$ cat config.mk
export PLATFORM = ihp-sg13g2
export DESIGN_NAME = ppu_vec_flat
export DESIGN_NICKNAME = d
export VERILOG_FILES = /design/src/rtl/ppu_vec_pkg.sv /design/src/rtl/ppu_vec_if.sv /design/src/rtl/ppu_vec_lane.sv /design/src/rtl/ppu_vec.sv /design/src/flat_wrapper.sv
export SDC_FILE = /design/constraint.sdc
export NUM_CORES = 1
export LEC_CHECK = 0
export ABC_AREA = 1
export BUFFER_PORTS_ARGS = -buffer_cell sg13g2_buf_1
export CORE_UTILIZATION = 42
export CTS_CLUSTER_DIAMETER = 80
export DETAILED_ROUTE_END_ITERATION = 16
export PLACE_DENSITY = 0.67
export SLEW_MARGIN = 10
export SYNTH_ARGS = -nofsm -noshare
export SYNTH_HDL_FRONTEND = slang
export SYNTH_SLANG_ARGS = --single-unit
$ cat constraint.sdc
create_clock -name clk -period 8.8 [get_ports clk]
set_input_delay 1.76 -clock clk [delete_from_list [all_inputs] [get_ports clk]]
set_output_delay 1.76 -clock clk [all_outputs]
set_load 0.01 [all_outputs]
$ cat src/rtl/ppu_vec_pkg.sv
// Shared definitions for the post-processing unit: default widths and the
// packet-tracking state type.
package ppu_pkg;

    localparam int LANES_D   = 4;
    localparam int ACC_W_D   = 32;
    localparam int OUT_W_D   = 8;
    localparam int SHIFT_W_D = 6;
    localparam int CNT_W_D   = 16;

    typedef enum logic {
        IDLE   = 1'b0,
        IN_PKT = 1'b1
    } pkt_state_t;

endpackage

$ cat src/rtl/ppu_vec_if.sv
// Stream bundle for the post-processing unit: accumulator beats in,
// activation beats out, plus the per-packet saturation count.
interface ppu_vec_if
    import ppu_pkg::*;
#(
    parameter int LANES = LANES_D,
    parameter int ACC_W = ACC_W_D,
    parameter int OUT_W = OUT_W_D,
    parameter int CNT_W = CNT_W_D
);

    logic                   in_valid;
    logic                   in_ready;
    logic [LANES*ACC_W-1:0] in_data;
    logic                   in_last;
    logic                   out_valid;
    logic                   out_ready;
    logic [LANES*OUT_W-1:0] out_data;
    logic                   out_last;
    logic [CNT_W-1:0]       out_sat_cnt;

    // Producer of accumulator beats and consumer of activations
    modport master (
        output in_valid, in_data, in_last, out_ready,
        input  in_ready, out_valid, out_data, out_last, out_sat_cnt
    );

    // The post-processing unit itself
    modport slave (
        input  in_valid, in_data, in_last, out_ready,
        output in_ready, out_valid, out_data, out_last, out_sat_cnt
    );

endinterface

$ cat src/rtl/ppu_vec_lane.sv
// Combinational per-lane datapath. The s1_* half does ReLU, optional
// round-half-up and the arithmetic right shift; the s2_* half adds the zero
// point and clamps into the unsigned output range, flagging saturation.
module ppu_lane
    import ppu_pkg::*;
#(
    parameter int ACC_W   = ACC_W_D,
    parameter int OUT_W   = OUT_W_D,
    parameter int SHIFT_W = SHIFT_W_D
) (
    input  logic signed [ACC_W-1:0] s1_x,
    input  logic                    s1_relu_en,
    input  logic                    s1_round_en,
    input  logic [SHIFT_W-1:0]      s1_shift,
    output logic signed [ACC_W-1:0] s1_y,
    input  logic signed [ACC_W-1:0] s2_y,
    input  logic [OUT_W-1:0]        s2_zero_point,
    output logic [OUT_W-1:0]        s2_out,
    output logic                    s2_sat
);

    localparam logic [SHIFT_W:0]        SHIFT_LIM = (SHIFT_W+1)'(ACC_W);
    localparam logic signed [ACC_W+1:0] OUT_MAX   = (ACC_W+2)'((1 << OUT_W) - 1);

    // Rounded arithmetic shift; one extra bit keeps the rounding bias from
    // overflowing. Shifts of ACC_W or more collapse to the sign.
    function automatic logic signed [ACC_W-1:0] round_shift(
        input logic signed [ACC_W-1:0] x,
        input logic                    round_en,
        input logic [SHIFT_W-1:0]      shift
    );
        logic signed [ACC_W:0] xe;
        logic signed [ACC_W:0] bias;
        logic signed [ACC_W:0] xb;
        logic signed [ACC_W:0] xs;
        xe   = {x[ACC_W-1], x};
        bias = '0;
        if ({1'b0, shift} >= SHIFT_LIM) begin
            return x[ACC_W-1] ? '1 : '0;
        end
        if (round_en && (shift != '0)) begin
            bias = (ACC_W+1)'(1) << (shift - SHIFT_W'(1));
        end
        xb = xe + bias;
        xs = xb >>> shift;
        return xs[ACC_W-1:0];
    endfunction

    // Zero-point add and clamp; returns {sat, value}
    function automatic logic [OUT_W:0] clamp_zp(
        input logic signed [ACC_W-1:0] y,
        input logic [OUT_W-1:0]        zp
    );
        logic signed [ACC_W+1:0] z;
        z = {{2{y[ACC_W-1]}}, y} + {{(ACC_W+2-OUT_W){1'b0}}, zp};
        if (z[ACC_W+1]) begin
            return {1'b1, {OUT_W{1'b0}}};
        end
        if (z > OUT_MAX) begin
            return {1'b1, {OUT_W{1'b1}}};
        end
        return {1'b0, z[OUT_W-1:0]};
    endfunction

    logic signed [ACC_W-1:0] x_relu;

    // First half: ReLU then rounded shift
    always_comb begin
        x_relu = (s1_relu_en && s1_x[ACC_W-1]) ? '0 : s1_x;
        s1_y   = round_shift(x_relu, s1_round_en, s1_shift);
    end

    // Second half: zero point and clamp
    always_comb begin
        {s2_sat, s2_out} = clamp_zp(s2_y, s2_zero_point);
    end

endmodule

$ cat src/rtl/ppu_vec.sv
// Multi-lane post-processing unit: two-stage pipeline with valid/ready on
// both sides, packet-scoped configuration capture and a saturating count of
// clamped lanes reported with the last beat of each packet.
module ppu_vec
    import ppu_pkg::*;
#(
    parameter int LANES   = LANES_D,
    parameter int ACC_W   = ACC_W_D,
    parameter int OUT_W   = OUT_W_D,
    parameter int SHIFT_W = SHIFT_W_D,
    parameter int CNT_W   = CNT_W_D
) (
    input  logic               clk,
    input  logic               rst,
    input  logic               cfg_relu_en,
    input  logic               cfg_round_en,
    input  logic [SHIFT_W-1:0] cfg_shift,
    input  logic [OUT_W-1:0]   cfg_zero_point,
    ppu_vec_if.slave           bus
);

    function automatic logic [CNT_W-1:0] cnt_sat_add(
        input logic [CNT_W-1:0] a,
        input logic [CNT_W-1:0] b
    );
        logic [CNT_W:0] s;
        s = {1'b0, a} + {1'b0, b};
        return s[CNT_W] ? '1 : s[CNT_W-1:0];
    endfunction

    function automatic logic [CNT_W-1:0] popcount(input logic [LANES-1:0] f);
        logic [CNT_W-1:0] c;
        c = '0;
        for (int i = 0; i < LANES; i++) begin
            c = c + CNT_W'(f[i]);
        end
        return c;
    endfunction

    pkt_state_t state_q, state_d;
    logic       cfg_capture, use_live;

    logic               relu_q, round_q;
    logic [SHIFT_W-1:0] shift_q;
    logic [OUT_W-1:0]   zp_q;
    logic               relu_cur, round_cur;
    logic [SHIFT_W-1:0] shift_cur;
    logic [OUT_W-1:0]   zp_cur;

    logic s2_adv, s1_adv, in_fire, out_fire;

    logic                    vld_p1, last_p1;
    logic [OUT_W-1:0]        zp_p1;
    logic signed [ACC_W-1:0] y_s1 [LANES];
    logic signed [ACC_W-1:0] y_p1 [LANES];

    logic [OUT_W-1:0]       o_s2 [LANES];
    logic [LANES-1:0]       sat_s2;
    logic                   vld_p2, last_p2;
    logic [LANES-1:0]       sat_p2;
    logic [LANES*OUT_W-1:0] data_p2;

    logic [CNT_W-1:0] cnt_q, pop_p2, cnt_with_beat;

    // Handshake: a stage advances when it is empty or its successor advances
    always_comb begin
        s2_adv   = !vld_p2 || bus.out_ready;
        s1_adv   = !vld_p1 || s2_adv;
        in_fire  = bus.in_valid && s1_adv;
        out_fire = vld_p2 && bus.out_ready;
    end

    // Packet state register
    always_ff @(posedge clk) begin
        if (rst) state_q <= IDLE;
        else     state_q <= state_d;
    end

    // Packet next-state: leave IDLE on a non-last beat, return on a last beat
    always_comb begin
        state_d = state_q;
        case (state_q)
            IDLE:    if (in_fire && !bus.in_last) state_d = IN_PKT;
            IN_PKT:  if (in_fire && bus.in_last)  state_d = IDLE;
            default: state_d = IDLE;
        endcase
    end

    // Packet outputs: first beat uses live cfg and latches it for the rest
    always_comb begin
        use_live    = (state_q == IDLE);
        cfg_capture = use_live && in_fire;
    end

    // Configuration capture at the first beat of a packet
    always_ff @(posedge clk) begin
        if (cfg_capture) begin
            relu_q  <= cfg_relu_en;
            round_q <= cfg_round_en;
            shift_q <= cfg_shift;
            zp_q    <= cfg_zero_point;
        end
    end

    // Configuration seen by the beat currently at the input
    always_comb begin
        relu_cur  = use_live ? cfg_relu_en    : relu_q;
        round_cur = use_live ? cfg_round_en   : round_q;
        shift_cur = use_live ? cfg_shift      : shift_q;
        zp_cur    = use_live ? cfg_zero_point : zp_q;
    end

    for (genvar g = 0; g < LANES; g++) begin : g_lane
        ppu_lane #(
            .ACC_W   (ACC_W),
            .OUT_W   (OUT_W),
            .SHIFT_W (SHIFT_W)
        ) u_lane (
            .s1_x          (bus.in_data[g*ACC_W +: ACC_W]),
            .s1_relu_en    (relu_cur),
            .s1_round_en   (round_cur),
            .s1_shift      (shift_cur),
            .s1_y          (y_s1[g]),
            .s2_y          (y_p1[g]),
            .s2_zero_point (zp_p1),
            .s2_out        (o_s2[g]),
            .s2_sat        (sat_s2[g])
        );
    end

    // ---- Stage S1 boundary: shifted lanes plus the packet's zero point ----
    always_ff @(posedge clk) begin
        if (rst)         vld_p1 <= 1'b0;
        else if (s1_adv) vld_p1 <= bus.in_valid;
    end

    // S1 data loads only on an accepted beat
    always_ff @(posedge clk) begin
        if (in_fire) begin
            for (int i = 0; i < LANES; i++) y_p1[i] <= y_s1[i];
            zp_p1   <= zp_cur;
            last_p1 <= bus.in_last;
        end
    end

    // ---- Stage S2 boundary: clamped activations and saturation flags ----
    always_ff @(posedge clk) begin
        if (rst) begin
            vld_p2  <= 1'b0;
            last_p2 <= 1'b0;
            sat_p2  <= '0;
            data_p2 <= '0;
        end else if (s2_adv) begin
            vld_p2 <= vld_p1;
            if (vld_p1) begin
                last_p2 <= last_p1;
                sat_p2  <= sat_s2;
                for (int i = 0; i < LANES; i++) data_p2[i*OUT_W +: OUT_W] <= o_s2[i];
            end
        end
    end

    // Running count including the beat currently presented
    always_comb begin
        pop_p2        = popcount(sat_p2);
        cnt_with_beat = cnt_sat_add(cnt_q, pop_p2);
    end

    // Per-packet saturation counter, cleared once the last beat is taken
    always_ff @(posedge clk) begin
        if (rst)           cnt_q <= '0;
        else if (out_fire) cnt_q <= last_p2 ? '0 : cnt_with_beat;
    end

    assign bus.in_ready    = s1_adv;
    assign bus.out_valid   = vld_p2;
    assign bus.out_data    = data_p2;
    assign bus.out_last    = vld_p2 && last_p2;
    assign bus.out_sat_cnt = (vld_p2 && last_p2) ? cnt_with_beat : '0;

endmodule

$ cat src/flat_wrapper.sv
// flat-port wrapper written by rule: the top's interface ports become plain ports
module ppu_vec_flat import ppu_pkg::*;
#(
    parameter int LANES   = LANES_D,
    parameter int ACC_W   = ACC_W_D,
    parameter int OUT_W   = OUT_W_D,
    parameter int SHIFT_W = SHIFT_W_D,
    parameter int CNT_W   = CNT_W_D
)
  (clk, rst, cfg_relu_en, cfg_round_en, cfg_shift, cfg_zero_point, bus_in_valid, bus_in_data, bus_in_last, bus_out_ready, bus_in_ready, bus_out_valid, bus_out_data, bus_out_last, bus_out_sat_cnt);
  ppu_vec_if #(.LANES(LANES), .ACC_W(ACC_W), .OUT_W(OUT_W), .CNT_W(CNT_W)) bus_i ();
  input  logic clk;
  input  logic rst;
  input  logic cfg_relu_en;
  input  logic cfg_round_en;
  input  logic [SHIFT_W-1:0] cfg_shift;
  input  logic [OUT_W-1:0] cfg_zero_point;
  input wire logic [$bits(bus_i.in_valid)-1:0] bus_in_valid;
  input wire logic [$bits(bus_i.in_data)-1:0] bus_in_data;
  input wire logic [$bits(bus_i.in_last)-1:0] bus_in_last;
  input wire logic [$bits(bus_i.out_ready)-1:0] bus_out_ready;
  output wire logic [$bits(bus_i.in_ready)-1:0] bus_in_ready;
  output wire logic [$bits(bus_i.out_valid)-1:0] bus_out_valid;
  output wire logic [$bits(bus_i.out_data)-1:0] bus_out_data;
  output wire logic [$bits(bus_i.out_last)-1:0] bus_out_last;
  output wire logic [$bits(bus_i.out_sat_cnt)-1:0] bus_out_sat_cnt;
  assign bus_i.in_valid = bus_in_valid;
  assign bus_i.in_data = bus_in_data;
  assign bus_i.in_last = bus_in_last;
  assign bus_i.out_ready = bus_out_ready;
  assign bus_in_ready = bus_i.in_ready;
  assign bus_out_valid = bus_i.out_valid;
  assign bus_out_data = bus_i.out_data;
  assign bus_out_last = bus_i.out_last;
  assign bus_out_sat_cnt = bus_i.out_sat_cnt;
  ppu_vec #(.LANES(LANES), .ACC_W(ACC_W), .OUT_W(OUT_W), .SHIFT_W(SHIFT_W), .CNT_W(CNT_W)) u_core (.clk(clk), .rst(rst), .cfg_relu_en(cfg_relu_en), .cfg_round_en(cfg_round_en), .cfg_shift(cfg_shift), .cfg_zero_point(cfg_zero_point), .bus(bus_i));
endmodule
==> key figures, run 1 <==
Outcome
  • Status: completed

Finish
  • Proportion of layout cells with a drive suffix above 1: 4.12%
  • Area delta synth->final: 11.0%
  • Nets: 4751
  • Fin cells: 4610
  • Diode count: 0
  • Design area: 0.0485 mm2

Clocking
  • Htree depth: 3
  • Total CTS buffers: 38
  • Clk root buf: buf_16
  • Post-CTS resize count: 0
  • Setup Buffers After CTS: 0
  • Cts hold-fix bufs: 0
  • CTS tree: done
  • Maximum clock path buffer count: 3
  • Clk Latency, worst-skew pair: 270 ps
  • Sink Count: 209
  • Clock slew seen by the registers of the worst setup and hold paths: 20 ps

Detailed routing
  • WL final: 116 mm
  • Drt wl/cell: 25.1 um
  • Via count: 27700
  • First-pass iteration count of the detailed router: 5
  • Wire length on Metal2: 52.8 mm
  • Drc violations: 0
  • Metal3 Wirelength: 56.4 mm
  • Via/cell ratio: 6.00
  • Final ANT Viol Nets: 0
  • Metal4 WL post-DR: 5.89 mm
  • Drt first-iter violations: 1917

Timing
  • RSZ-0062 raised after global routing: no
  • Final Max Slew Viols: 0
  • Tightest Pin Transition: 475 ps
  • Clock period minus worst slack: 6330 ps
  • Peak Freq: 0.158 GHz
  • Crit share post-route: 71.9%
  • Count of final hold-check violations: 0
  • Clock Skew: 8.27 ps
  • Final setup fails: 0
  • Setup TNS: 0 ps
  • Pins over their fanout limit: 0
  • Worst slew margin: 81.1%

Synth
  • Library cells used by synthesis: 38
  • Warnings from Yosys: 1
  • Synthesized instance count: 4126
  • Sequential area share after synthesis: 23.4%
  • FF+latch count, synth: 209
  • Top FF cell, synth: dfrbpq_1
  • Mapped Area: 0.0437 mm2
  • Mean post-synth cell area: 10.6 um2

GRT
  • GRT Util Overall: 11.6%
  • Congestion Overflow GR: 0
  • Vias in the first global route: 26800
  • Pin count of the biggest net entering global routing: 9
  • First-pass GRT wire length: 175 mm
  • Number of antenna violations at the first check in global routing: 0

Flow run
  • Max Cap Viol: 0

Place
  • Hpwl dp: 99.8 mm
  • Port bufs: 199
  • DP Area: 0.0465 mm2
  • GPL Wtd Cong: 0.576
  • Placed cell count: 4562

Die
  • I/O pins: 200
  • Die W: 357 um
  • Die ar.: 0.128 mm2
  • Num rows: 84
  • Well-Tap Cells: 0
  • Die height: 357 um
  • Initial Util: 42.7%
  • Core area: 0.102 mm2

Pwr
  • Power consumption: 3590 uW
  • Leakage power: 3.48 uW
  • Pwr per Cell Area: 74.1 mW/mm2
  • VDD IR max: 2150 uV

Setup path
  • Crit path capture type: flip-flop
  • Critical path type: in -> reg
  • Crit path required time: 8940 ps
  • WP buf/inv: 5
  • Max incr delay on CP: 340 ps
  • Worst endpoint data arrival time: 6460 ps
  • Slowest CP cell: nand3_1
  • Worst R2R Start: u_core.state_q$_SDFF_PP0_
  • Most used cell, CP: nand2_2
  • Max FO, Critical Path: 8
  • R2r setup slk: 3370 ps
  • Type of element launching the critical path: input pin
  • CP top delay family: simple AND/OR/NAND/NOR gates
  • RR Endpoint: u_core.y_p1[0][31]$_DFFE_PP_
  • R2R depth: 48

Worst hold path
  • WHS Endpoint: u_core.last_p2$_SDFFE_PP0P_
  • HP Class: reg -> reg
  • Critical hold path startpoint: u_core.last_p1$_DFFE_PP_
  • Worst hold path depth: 2
[layout by cell type, fill, tap and decap left out, types with 4 or more instances in the layout]
cell,instances
dfrbpq_1,209
a21oi_2,5
buf_16,43
nor3_1,101
inv_1,430
nand3b_1,7
nand4_1,28
inv_2,9
inv_4,4
o21ai_1,280
and2_1,44
tiehi,209
nand3_1,340
a21o_1,53
nor2_1,441
nand2_1,760
a22oi_1,60
buf_1,505
nand2_2,115
xnor2_1,91
nand2b_1,125
or2_1,4
nor2b_1,91
xor2_1,33
nor4_1,19
nor2_2,5
a221oi_1,16
a21oi_1,528
mux2_1,31
and3_1,15
[worst register-to-register path, delay by kind of cell (launching register included)]
kind | cells | stage delay, ps
AND/OR/NAND/NOR | 38 | 3540
flip-flops | 1 | 180
buffers and inverters | 7 | 1100
AO/OA/AOI/OAI | 3 | 520
[per-layer routing]
layer,global-route usage [%],vias up,part of all wire (%)
Metal1,-,14300,-
Metal2,26.1,12400,46
Metal3,20.3,846,49
Metal4,0.188,25,5.1
Metal5,0.186,-,0.46
[state kept, by name, summed over array words and instances (netlist names), 4 cells and up]
| signal | count |
|---|---|
| u_core.bus.out_data | 32 |
| u_core.cnt_q | 16 |
| u_core.sat_p2 | 4 |
| u_core.shift_q | 6 |
| u_core.y_p1 | 128 |
| u_core.zp_p1 | 8 |
| u_core.zp_q | 8 |
[Yosys cell counts, types with 44 or more instances]
master | instances | share of area (%)
nor3_1 | 101 | 2.1
nand2_2 | 115 | 2.9
inv_1 | 427 | 5.3
nand2_1 | 760 | 13
nand3_1 | 340 | 7.1
buf_2 | 64 | 1.3
nor2b_1 | 91 | 1.9
dfrbpq_1 | 209 | 23
a22oi_1 | 60 | 1.5
buf_1 | 195 | 3.2
and2_1 | 44 | 0.91
xnor2_1 | 91 | 3.0
o21ai_1 | 280 | 5.8
nor2_1 | 441 | 7.3
nand2b_1 | 125 | 2.6
a21o_1 | 53 | 1.5
a21oi_1 | 528 | 11
[final cells by class]
type	count	area, um2
clock buffers	43	1950
clock inverters	5	38.1
fillers	6727	53800
inverters	440	2450
multi-input cells	3199	28600
flip-flops and latches	209	10200
tie cells	209	1520
repair buffers	505	3670
[report_power, final]
| group | internal, uW | switching, uW |
|---|---|---|
| sequential | 1430 | 66.9 |
| clock | 713 | 322 |
| combinational | 353 | 701 |
[worst max path at each step]
stage / start / to / slack [ps] / depth (start not counted)
after floorplan: cfg_shift[1] / u_core.y_p1[0][18]$_DFFE_PP_ / 3500 / 45
after global placement: cfg_shift[2] / u_core.y_p1[0][2]$_DFFE_PP_ / 2360 / 45
after detailed placement: cfg_shift[2] / u_core.y_p1[2][17]$_DFFE_PP_ / 2240 / 46
after CTS: cfg_shift[2] / u_core.y_p1[3][26]$_DFFE_PP_ / 2560 / 46
after global routing: cfg_shift[2] / u_core.y_p1[2][17]$_DFFE_PP_ / 1840 / 46
final: cfg_shift[2] / u_core.y_p1[0][31]$_DFFE_PP_ / 2470 / 45
[through the flow]
step | setup WS (ps) | hold WS [ps] | util (%)
floorplan | 3500 | 268 | -
global placement | 2360 | 281 | 45.5
detailed placement | 2240 | 283 | 45.5
CTS | 2560 | 290 | 47.4
global route | 1840 | 300 | 47.4
finish | 2470 | 291 | 47.4
[kinds of logic after synthesis]
family	after synthesis	share of synthesized area (%)
multiplexers	31	1.29
AO/OA/AOI/OAI	942	20.5
buffers and inverters	717	11.0
AND/OR/NAND/NOR	2102	39.6
flip-flops	209	23.4
XOR/XNOR	124	4.12
other	1	0.0166
(Power assumes the default switching activity.)
==> run 2: changes to the inputs <==
==> constraint.sdc (replaced) <==
create_clock -name clk -period 6 [get_ports clk]
set_input_delay 1.2 -clock clk [delete_from_list [all_inputs] [get_ports clk]]
set_output_delay 1.2 -clock clk [all_outputs]
set_load 0.01 [all_outputs]
==> run 2 against run 1 <==
Net effect:
- setup slack worse by 2000 ps
- critical endpoint is now u_core.y_p1[0][26]$_DFFE_PP_
- combinational power is 48% higher
- highest routed layer unchanged
- critical path type unchanged
- count of clock-buffer cells in the layout rose by 2
==> key figures, run 2 (synthesized netlist as in run 1, its figures left out) <==
Clocking
  • Clk root buf: buf_16
  • Htree depth: 3 (unchanged)
  • Cts hold-fix bufs: 0 (unchanged)
  • Clk Latency, worst-skew pair: 260 ps (about the same)
  • CTS tree: done
  • Clock slew seen by the registers of the worst setup and hold paths: 20 ps (about the same)
  • Sink Count: 209 (unchanged)
  • Maximum clock path buffer count: 3 (unchanged)
  • Total CTS buffers: 39 (+2.6%)

Die
  • Core area: 0.102 mm2 (unchanged)
  • Die height: 357 um (unchanged)
  • Die W: 357 um (unchanged)
  • I/O pins: 200 (unchanged)
  • Initial Util: 42.7% (unchanged)
  • Num rows: 84 (unchanged)
  • Well-Tap Cells: 0 (unchanged)
  • Die ar.: 0.128 mm2 (unchanged)

Place
  • GPL Wtd Cong: 0.576 (about the same)
  • Hpwl dp: 101 mm (+1.1%)
  • Port bufs: 199 (unchanged)
  • Placement Setup Slack: 168 ps (-2080 ps)

Timing
  • Tightest Pin Transition: 496 ps (+21.4 ps)
  • Setup TNS: 0 ps (unchanged)
  • Worst slew margin: 80.2% (-0.85 points)
  • Final setup fails: 0 (unchanged)
  • Post-route setup slack: 468 ps (-2000 ps)
  • RSZ-0062 raised after global routing: no
  • Clock Skew: 7.92 ps (-0.348 ps)
  • Count of final hold-check violations: 0 (unchanged)
  • Peak Freq: 0.181 GHz
  • Crit share post-route: 92.2%
  • Pins over their fanout limit: 0 (unchanged)
  • Final Max Slew Viols: 0 (unchanged)
  • Clock period minus worst slack: 5530 ps

Finish
  • Area delta synth->final: 11.2%
  • Filler cell count: 6711 (-0.24%)
  • Area of the multi-input gates: 0.0286 mm2 (about the same)
  • Reg with most FFs: u_core.y_p1
  • Commonest non-fill, non-tap cell in the layout: nand2_1
  • Proportion of layout cells with a drive suffix above 1: 4.20% (+0.083 points)
  • Largest register FFs: 128 (unchanged)
  • Most frequent cells in the layout: 760 x nand2_1, 528 x a21oi_1, 506 x buf_1, 441 x nor2_1, 431 x inv_1
  • Diode count: 0 (unchanged)
  • FF/Latch Area: 0.0102 mm2 (unchanged)
  • Nets: 4753 (+0.042%)

Pwr
  • Internal: 3700 uW (+48%)
  • VDD IR max: 5600 uV (+160%)
  • Sw power: 1610 uW (+48%)
  • Leakage power: 3.48 uW (about the same)
  • Part of the power in registers: 41.5% (-0.3 points)
  • Clk pwr share: 29.4% (+0.5 points)
  • Pwr per Cell Area: 110 mW/mm2 (+48%)
  • Switching share of power: 30.3% (about the same)
  • Combinational share of power: 29.1% (-0.2 points)

Detailed routing
  • Via/cell ratio: 6.06 (+0.99%)
  • Final ANT Viol Nets: 0 (unchanged)
  • First-pass iteration count of the detailed router: 5 (unchanged)
  • Drt first-iter violations: 1763 (-8.0%)
  • Drc violations: 0 (unchanged)
  • Via count: 27900 (+1.1%)
  • Drt wl/cell: 25.3 um (+0.84%)
  • WL final: 117 mm (+0.92%)

Worst hold path
  • HP Class: reg -> reg

Setup path
  • Type of element launching the critical path: input pin
  • Crit path required time: 6130 ps (-2810 ps)
  • Crit path capture type: flip-flop
  • Max FO, Critical Path: 8 (unchanged)
  • Max incr delay on CP: 270 ps (-70 ps)
  • Most used cell, CP: nand2_2
  • Critical path type: in -> reg
  • Worst endpoint data arrival time: 5660 ps (-800 ps)
  • CP top delay family: simple AND/OR/NAND/NOR gates
  • WP buf/inv: 1 (-4)
  • Slowest CP cell: o21ai_1

GRT
  • Pin count of the biggest net entering global routing: 9 (unchanged)
  • Congestion Overflow GR: 0 (unchanged)
  • Number of antenna violations at the first check in global routing: 0 (unchanged)
  • First-pass GRT wire length: 178 mm (+1.6%)
  • Vias in the first global route: 27300 (+1.9%)
  • GRT Util Overall: 11.7% (+0.16 points)

Outcome
  • Status: completed

Flow run
  • Max Cap Viol: 0 (unchanged)
[run 2: cell types whose count changed in the layout (fill, tap and decap cells not counted), sizes merged]
cell,before,now
inv,445,446
buf,548,551
[run 2: worst paths after layout]
kind | from | slack, ps | cells after the start | endpoint
min | u_core.zp_q[2]$_DFFE_PP_ | 290 | 2 | u_core.zp_q[2]$_DFFE_PP_
min reg2reg | u_core.zp_q[2]$_DFFE_PP_ | 290 | 2 | u_core.zp_q[2]$_DFFE_PP_
max reg2reg | u_core.state_q$_SDFF_PP0_ | 910 | 47 | u_core.y_p1[0][26]$_DFFE_PP_
max | cfg_shift[0] | 470 | 45 | u_core.y_p1[0][26]$_DFFE_PP_
[run 2: repair_timing]
action / CTS / global route
resized for setup: 0 / 2
endpoints found under the setup margin: 0 / 64
setup buffers: 0 / 0
[run 2: layout make-up]
| type | instances | area share (%) |
|---|---|---|
| clock inverter | 6 | 0.0822 |
| timing repair buffer | 506 | 7.56 |
| tie | 209 | 3.12 |
| inverter | 440 | 5.04 |
| multi-input combinational | 3199 | 59.0 |
| sequential | 209 | 21.1 |
| clock buffer | 45 | 4.16 |
[run 2: power by group through the flow]
stage	sequential (uW)	combinational [uW]	clock, uW
after floorplan	2180	1090	0
after global placement	2220	1500	0
after detailed placement	2220	1500	0
after CTS	2210	1510	1570
after global routing	2220	1720	1630
final	2210	1550	1560
[run 2: metrics by stage]
step | instance area [um2] | hold WS, ps | util, % | instances | power (uW)
final | 48600 | 288 | 47.5 | 4614 | 5320
after global routing | 48600 | 306 | 47.5 | 4614 | 5570
after CTS | 48600 | 290 | 47.5 | 4614 | 5290
after detailed placement | 46500 | 282 | 45.5 | 4563 | 3720
after global placement | 46500 | 280 | 45.5 | 4563 | 3720
after floorplan | 45200 | 268 | - | 4334 | 3270
[run 2: routing by layer]
metal,up-vias,GRT usage [%],routed length (um)
Metal3,954,20.5,56800
Metal1,14300,-,-
Metal2,12700,26.6,53600
Metal4,21,0.248,6050
Metal5,-,0.0349,258
[run 2: worst register-to-register path, delay by kind of cell, from the launching register on]
family          cells  stage delay [ps]
xor+xnor            1              120
buf+inv             4              600
compound gates      4              720
flops               1              260
simple gates       38             3270
==> run 3: changes to the inputs <==
--- a/config.mk
+++ b/config.mk
@@ -8,6 +8,7 @@
 export ABC_AREA = 1
 export BUFFER_PORTS_ARGS = -buffer_cell sg13g2_buf_1
 export CORE_UTILIZATION = 42
+export CTS_BUF_LIST = sg13g2_buf_2 sg13g2_buf_4 sg13g2_buf_8
 export CTS_CLUSTER_DIAMETER = 80
 export DETAILED_ROUTE_END_ITERATION = 16
 export PLACE_DENSITY = 0.67
==> run 3 against run 2 <==
Net effect:
- register-to-register slack worse by 70 ps
- largest power group unchanged
- fmax down 0.63%
- via count down 0.39%
==> key figures, run 3 (synthesized netlist as in run 1, its figures left out) <==
Finish
  • Reg with most FFs: u_core.y_p1
  • Fin cells: 4614 (unchanged)
  • Diode count: 0 (unchanged)
  • Filler cell count: 6817 (+1.6%)
  • Nets: 4753 (unchanged)
  • FF/Latch Area: 0.0102 mm2 (unchanged)
  • Most frequent cells in the layout: 760 x nand2_1, 528 x a21oi_1, 506 x buf_1, 441 x nor2_1, 431 x inv_1
  • Proportion of layout cells with a drive suffix above 1: 4.20% (unchanged)
  • Largest register FFs: 128 (unchanged)
  • Area of the multi-input gates: 0.0286 mm2 (unchanged)
  • Final Util: 46.6% (-0.95 points)
  • Area delta synth->final: 8.99%
  • Commonest non-fill, non-tap cell in the layout: nand2_1

Detailed routing
  • Drc violations: 0 (unchanged)
  • WL final: 116 mm (-0.27%)
  • Metal3 Wirelength: 56.8 mm (about the same)
  • Drt first-iter violations: 1681 (-4.7%)
  • First-pass iteration count of the detailed router: 5 (unchanged)
  • Wire length on Metal2: 53.6 mm (about the same)
  • Via count: 27800 (-0.39%)
  • Via/cell ratio: 6.03 (-0.39%)
  • Final ANT Viol Nets: 0 (unchanged)
  • Metal4 WL post-DR: 5.88 mm (-2.8%)
  • Drt wl/cell: 25.2 um (-0.27%)

Place
  • GPL Wtd Cong: 0.576 (unchanged)
  • Placed cell count: 4563 (unchanged)
  • Port bufs: 199 (unchanged)
  • Hpwl dp: 101 mm (unchanged)

Clocking
  • Sink Count: 209 (unchanged)
  • Htree depth: 3 (unchanged)
  • Clk root buf: buf_8
  • Setup Buffers After CTS: 0 (unchanged)
  • Clk Latency, worst-skew pair: 290 ps (+30 ps)
  • Clock slew seen by the registers of the worst setup and hold paths: 30 ps (about the same)
  • CTS tree: done
  • Total CTS buffers: 39 (unchanged)
  • Maximum clock path buffer count: 3 (unchanged)

Timing
  • Setup TNS: 0 ps (unchanged)
  • Fin Hold WS: 291 ps (+2.65 ps)
  • Crit share post-route: 92.8% (+0.58 points)
  • Count of final hold-check violations: 0 (unchanged)
  • Final setup fails: 0 (unchanged)
  • RSZ-0062 raised after global routing: no
  • Pins over their fanout limit: 0 (unchanged)
  • Worst slew margin: 80.3% (+0.11 points)
  • Tightest Pin Transition: 494 ps (-2.71 ps)
  • Peak Freq: 0.180 GHz (-0.63%)
  • Final Max Slew Viols: 0 (unchanged)
  • Clock Skew: 7.51 ps (-0.412 ps)
  • Clock period minus worst slack: 5570 ps (+34.8 ps)

Die
  • Num rows: 84 (unchanged)
  • I/O pins: 200 (unchanged)
  • Die ar.: 0.128 mm2 (unchanged)
  • Core area: 0.102 mm2 (unchanged)
  • Initial Util: 42.7% (unchanged)
  • Die height: 357 um (unchanged)
  • Die W: 357 um (unchanged)
  • Well-Tap Cells: 0 (unchanged)

Setup path
  • Type of element launching the critical path: input pin
  • Worst endpoint data arrival time: 5730 ps (+70 ps)
  • Crit path required time: 6160 ps (+30 ps)
  • Max FO, Critical Path: 7 (-1)
  • Slowest CP cell: o21ai_1
  • Most used cell, CP: nand2_2
  • Crit path capture type: flip-flop
  • Critical path type: in -> reg
  • Max incr delay on CP: 280 ps (about the same)

Outcome
  • Status: completed

GRT
  • Congestion Overflow GR: 0 (unchanged)
  • First-pass GRT wire length: 178 mm (-0.17%)
  • Vias in the first global route: 27300 (+0.095%)
  • Pin count of the biggest net entering global routing: 9 (unchanged)
  • GRT Util Overall: 11.7% (-0.029 points)
  • Number of antenna violations at the first check in global routing: 0 (unchanged)

Flow run
  • Max Cap Viol: 0 (unchanged)

Worst hold path
  • HP Class: reg -> reg

Pwr
  • VDD IR max: 3160 uV (-44%)
  • Leakage power: 3.50 uW (+0.67%)
  • Pwr per Cell Area: 98.3 mW/mm2 (-10%)
  • Power consumption: 4680 uW (-12%)
run 3: cell types whose count changed in the layout (fill, tap and decap cells not counted), sizes merged:
cell | previous run | this run
inv | 446 | 449
buf | 551 | 548
run 3: worst max-delay path, delay by kind of cell:
family                    cells  cell delay [ps]
AOI/OAI and AO/OA             4              750
xor gates and xnor gates      1              130
and+or+nand+nor              38             3290
buffers and inverters         3              370
run 3: final timing paths:
path                                 end  depth (start not counted)                      start  slack [ps]
min             u_core.zp_q[2]$_DFFE_PP_                          2   u_core.zp_q[2]$_DFFE_PP_         290
max          u_core.y_p1[0][2]$_DFFE_PP_                         46               cfg_shift[1]         430
max reg2reg  u_core.y_p1[0][2]$_DFFE_PP_                         47  u_core.state_q$_SDFF_PP0_         840
min reg2reg     u_core.zp_q[2]$_DFFE_PP_                          2   u_core.zp_q[2]$_DFFE_PP_         290
run 3: report_power, final:
part           internal (uW)  switching, uW  total, uW
clock network            530            397        929
registers               2100            101       2200
logic                    518           1030       1550
total                   3150           1530       4680
run 3: area by class of cell:
class	instances	area share (%)
clock buffers	42	2.08
clock inverters	9	0.198
inverters	440	5.14
multi-input cells	3199	60.2
flip-flops and latches	209	21.5
tie cells	209	3.19
repair buffers	506	7.71
run 3: through the flow:
step                      instance area, um2  worst slack (ps)
after CTS                              47600               497
after global routing                   47600              48.7
after global placement                 46500               261
after detailed placement               46500               168
after floorplan                        45200              1260
final                                  47600               433
run 3: per-layer routing:
layer   GRT usage, %  share of wire [%]
Metal3          20.5                 49
Metal5        0.0349               0.17
Metal4         0.267                5.1
Metal2          26.5                 46
run 3: what timing repair did:
item                                   in CTS  in global routing
setup endpoints to repair                   0                 40
resized for setup                           0                  2
endpoints found under the hold margin       0                  0
hold buffers                                0                  0
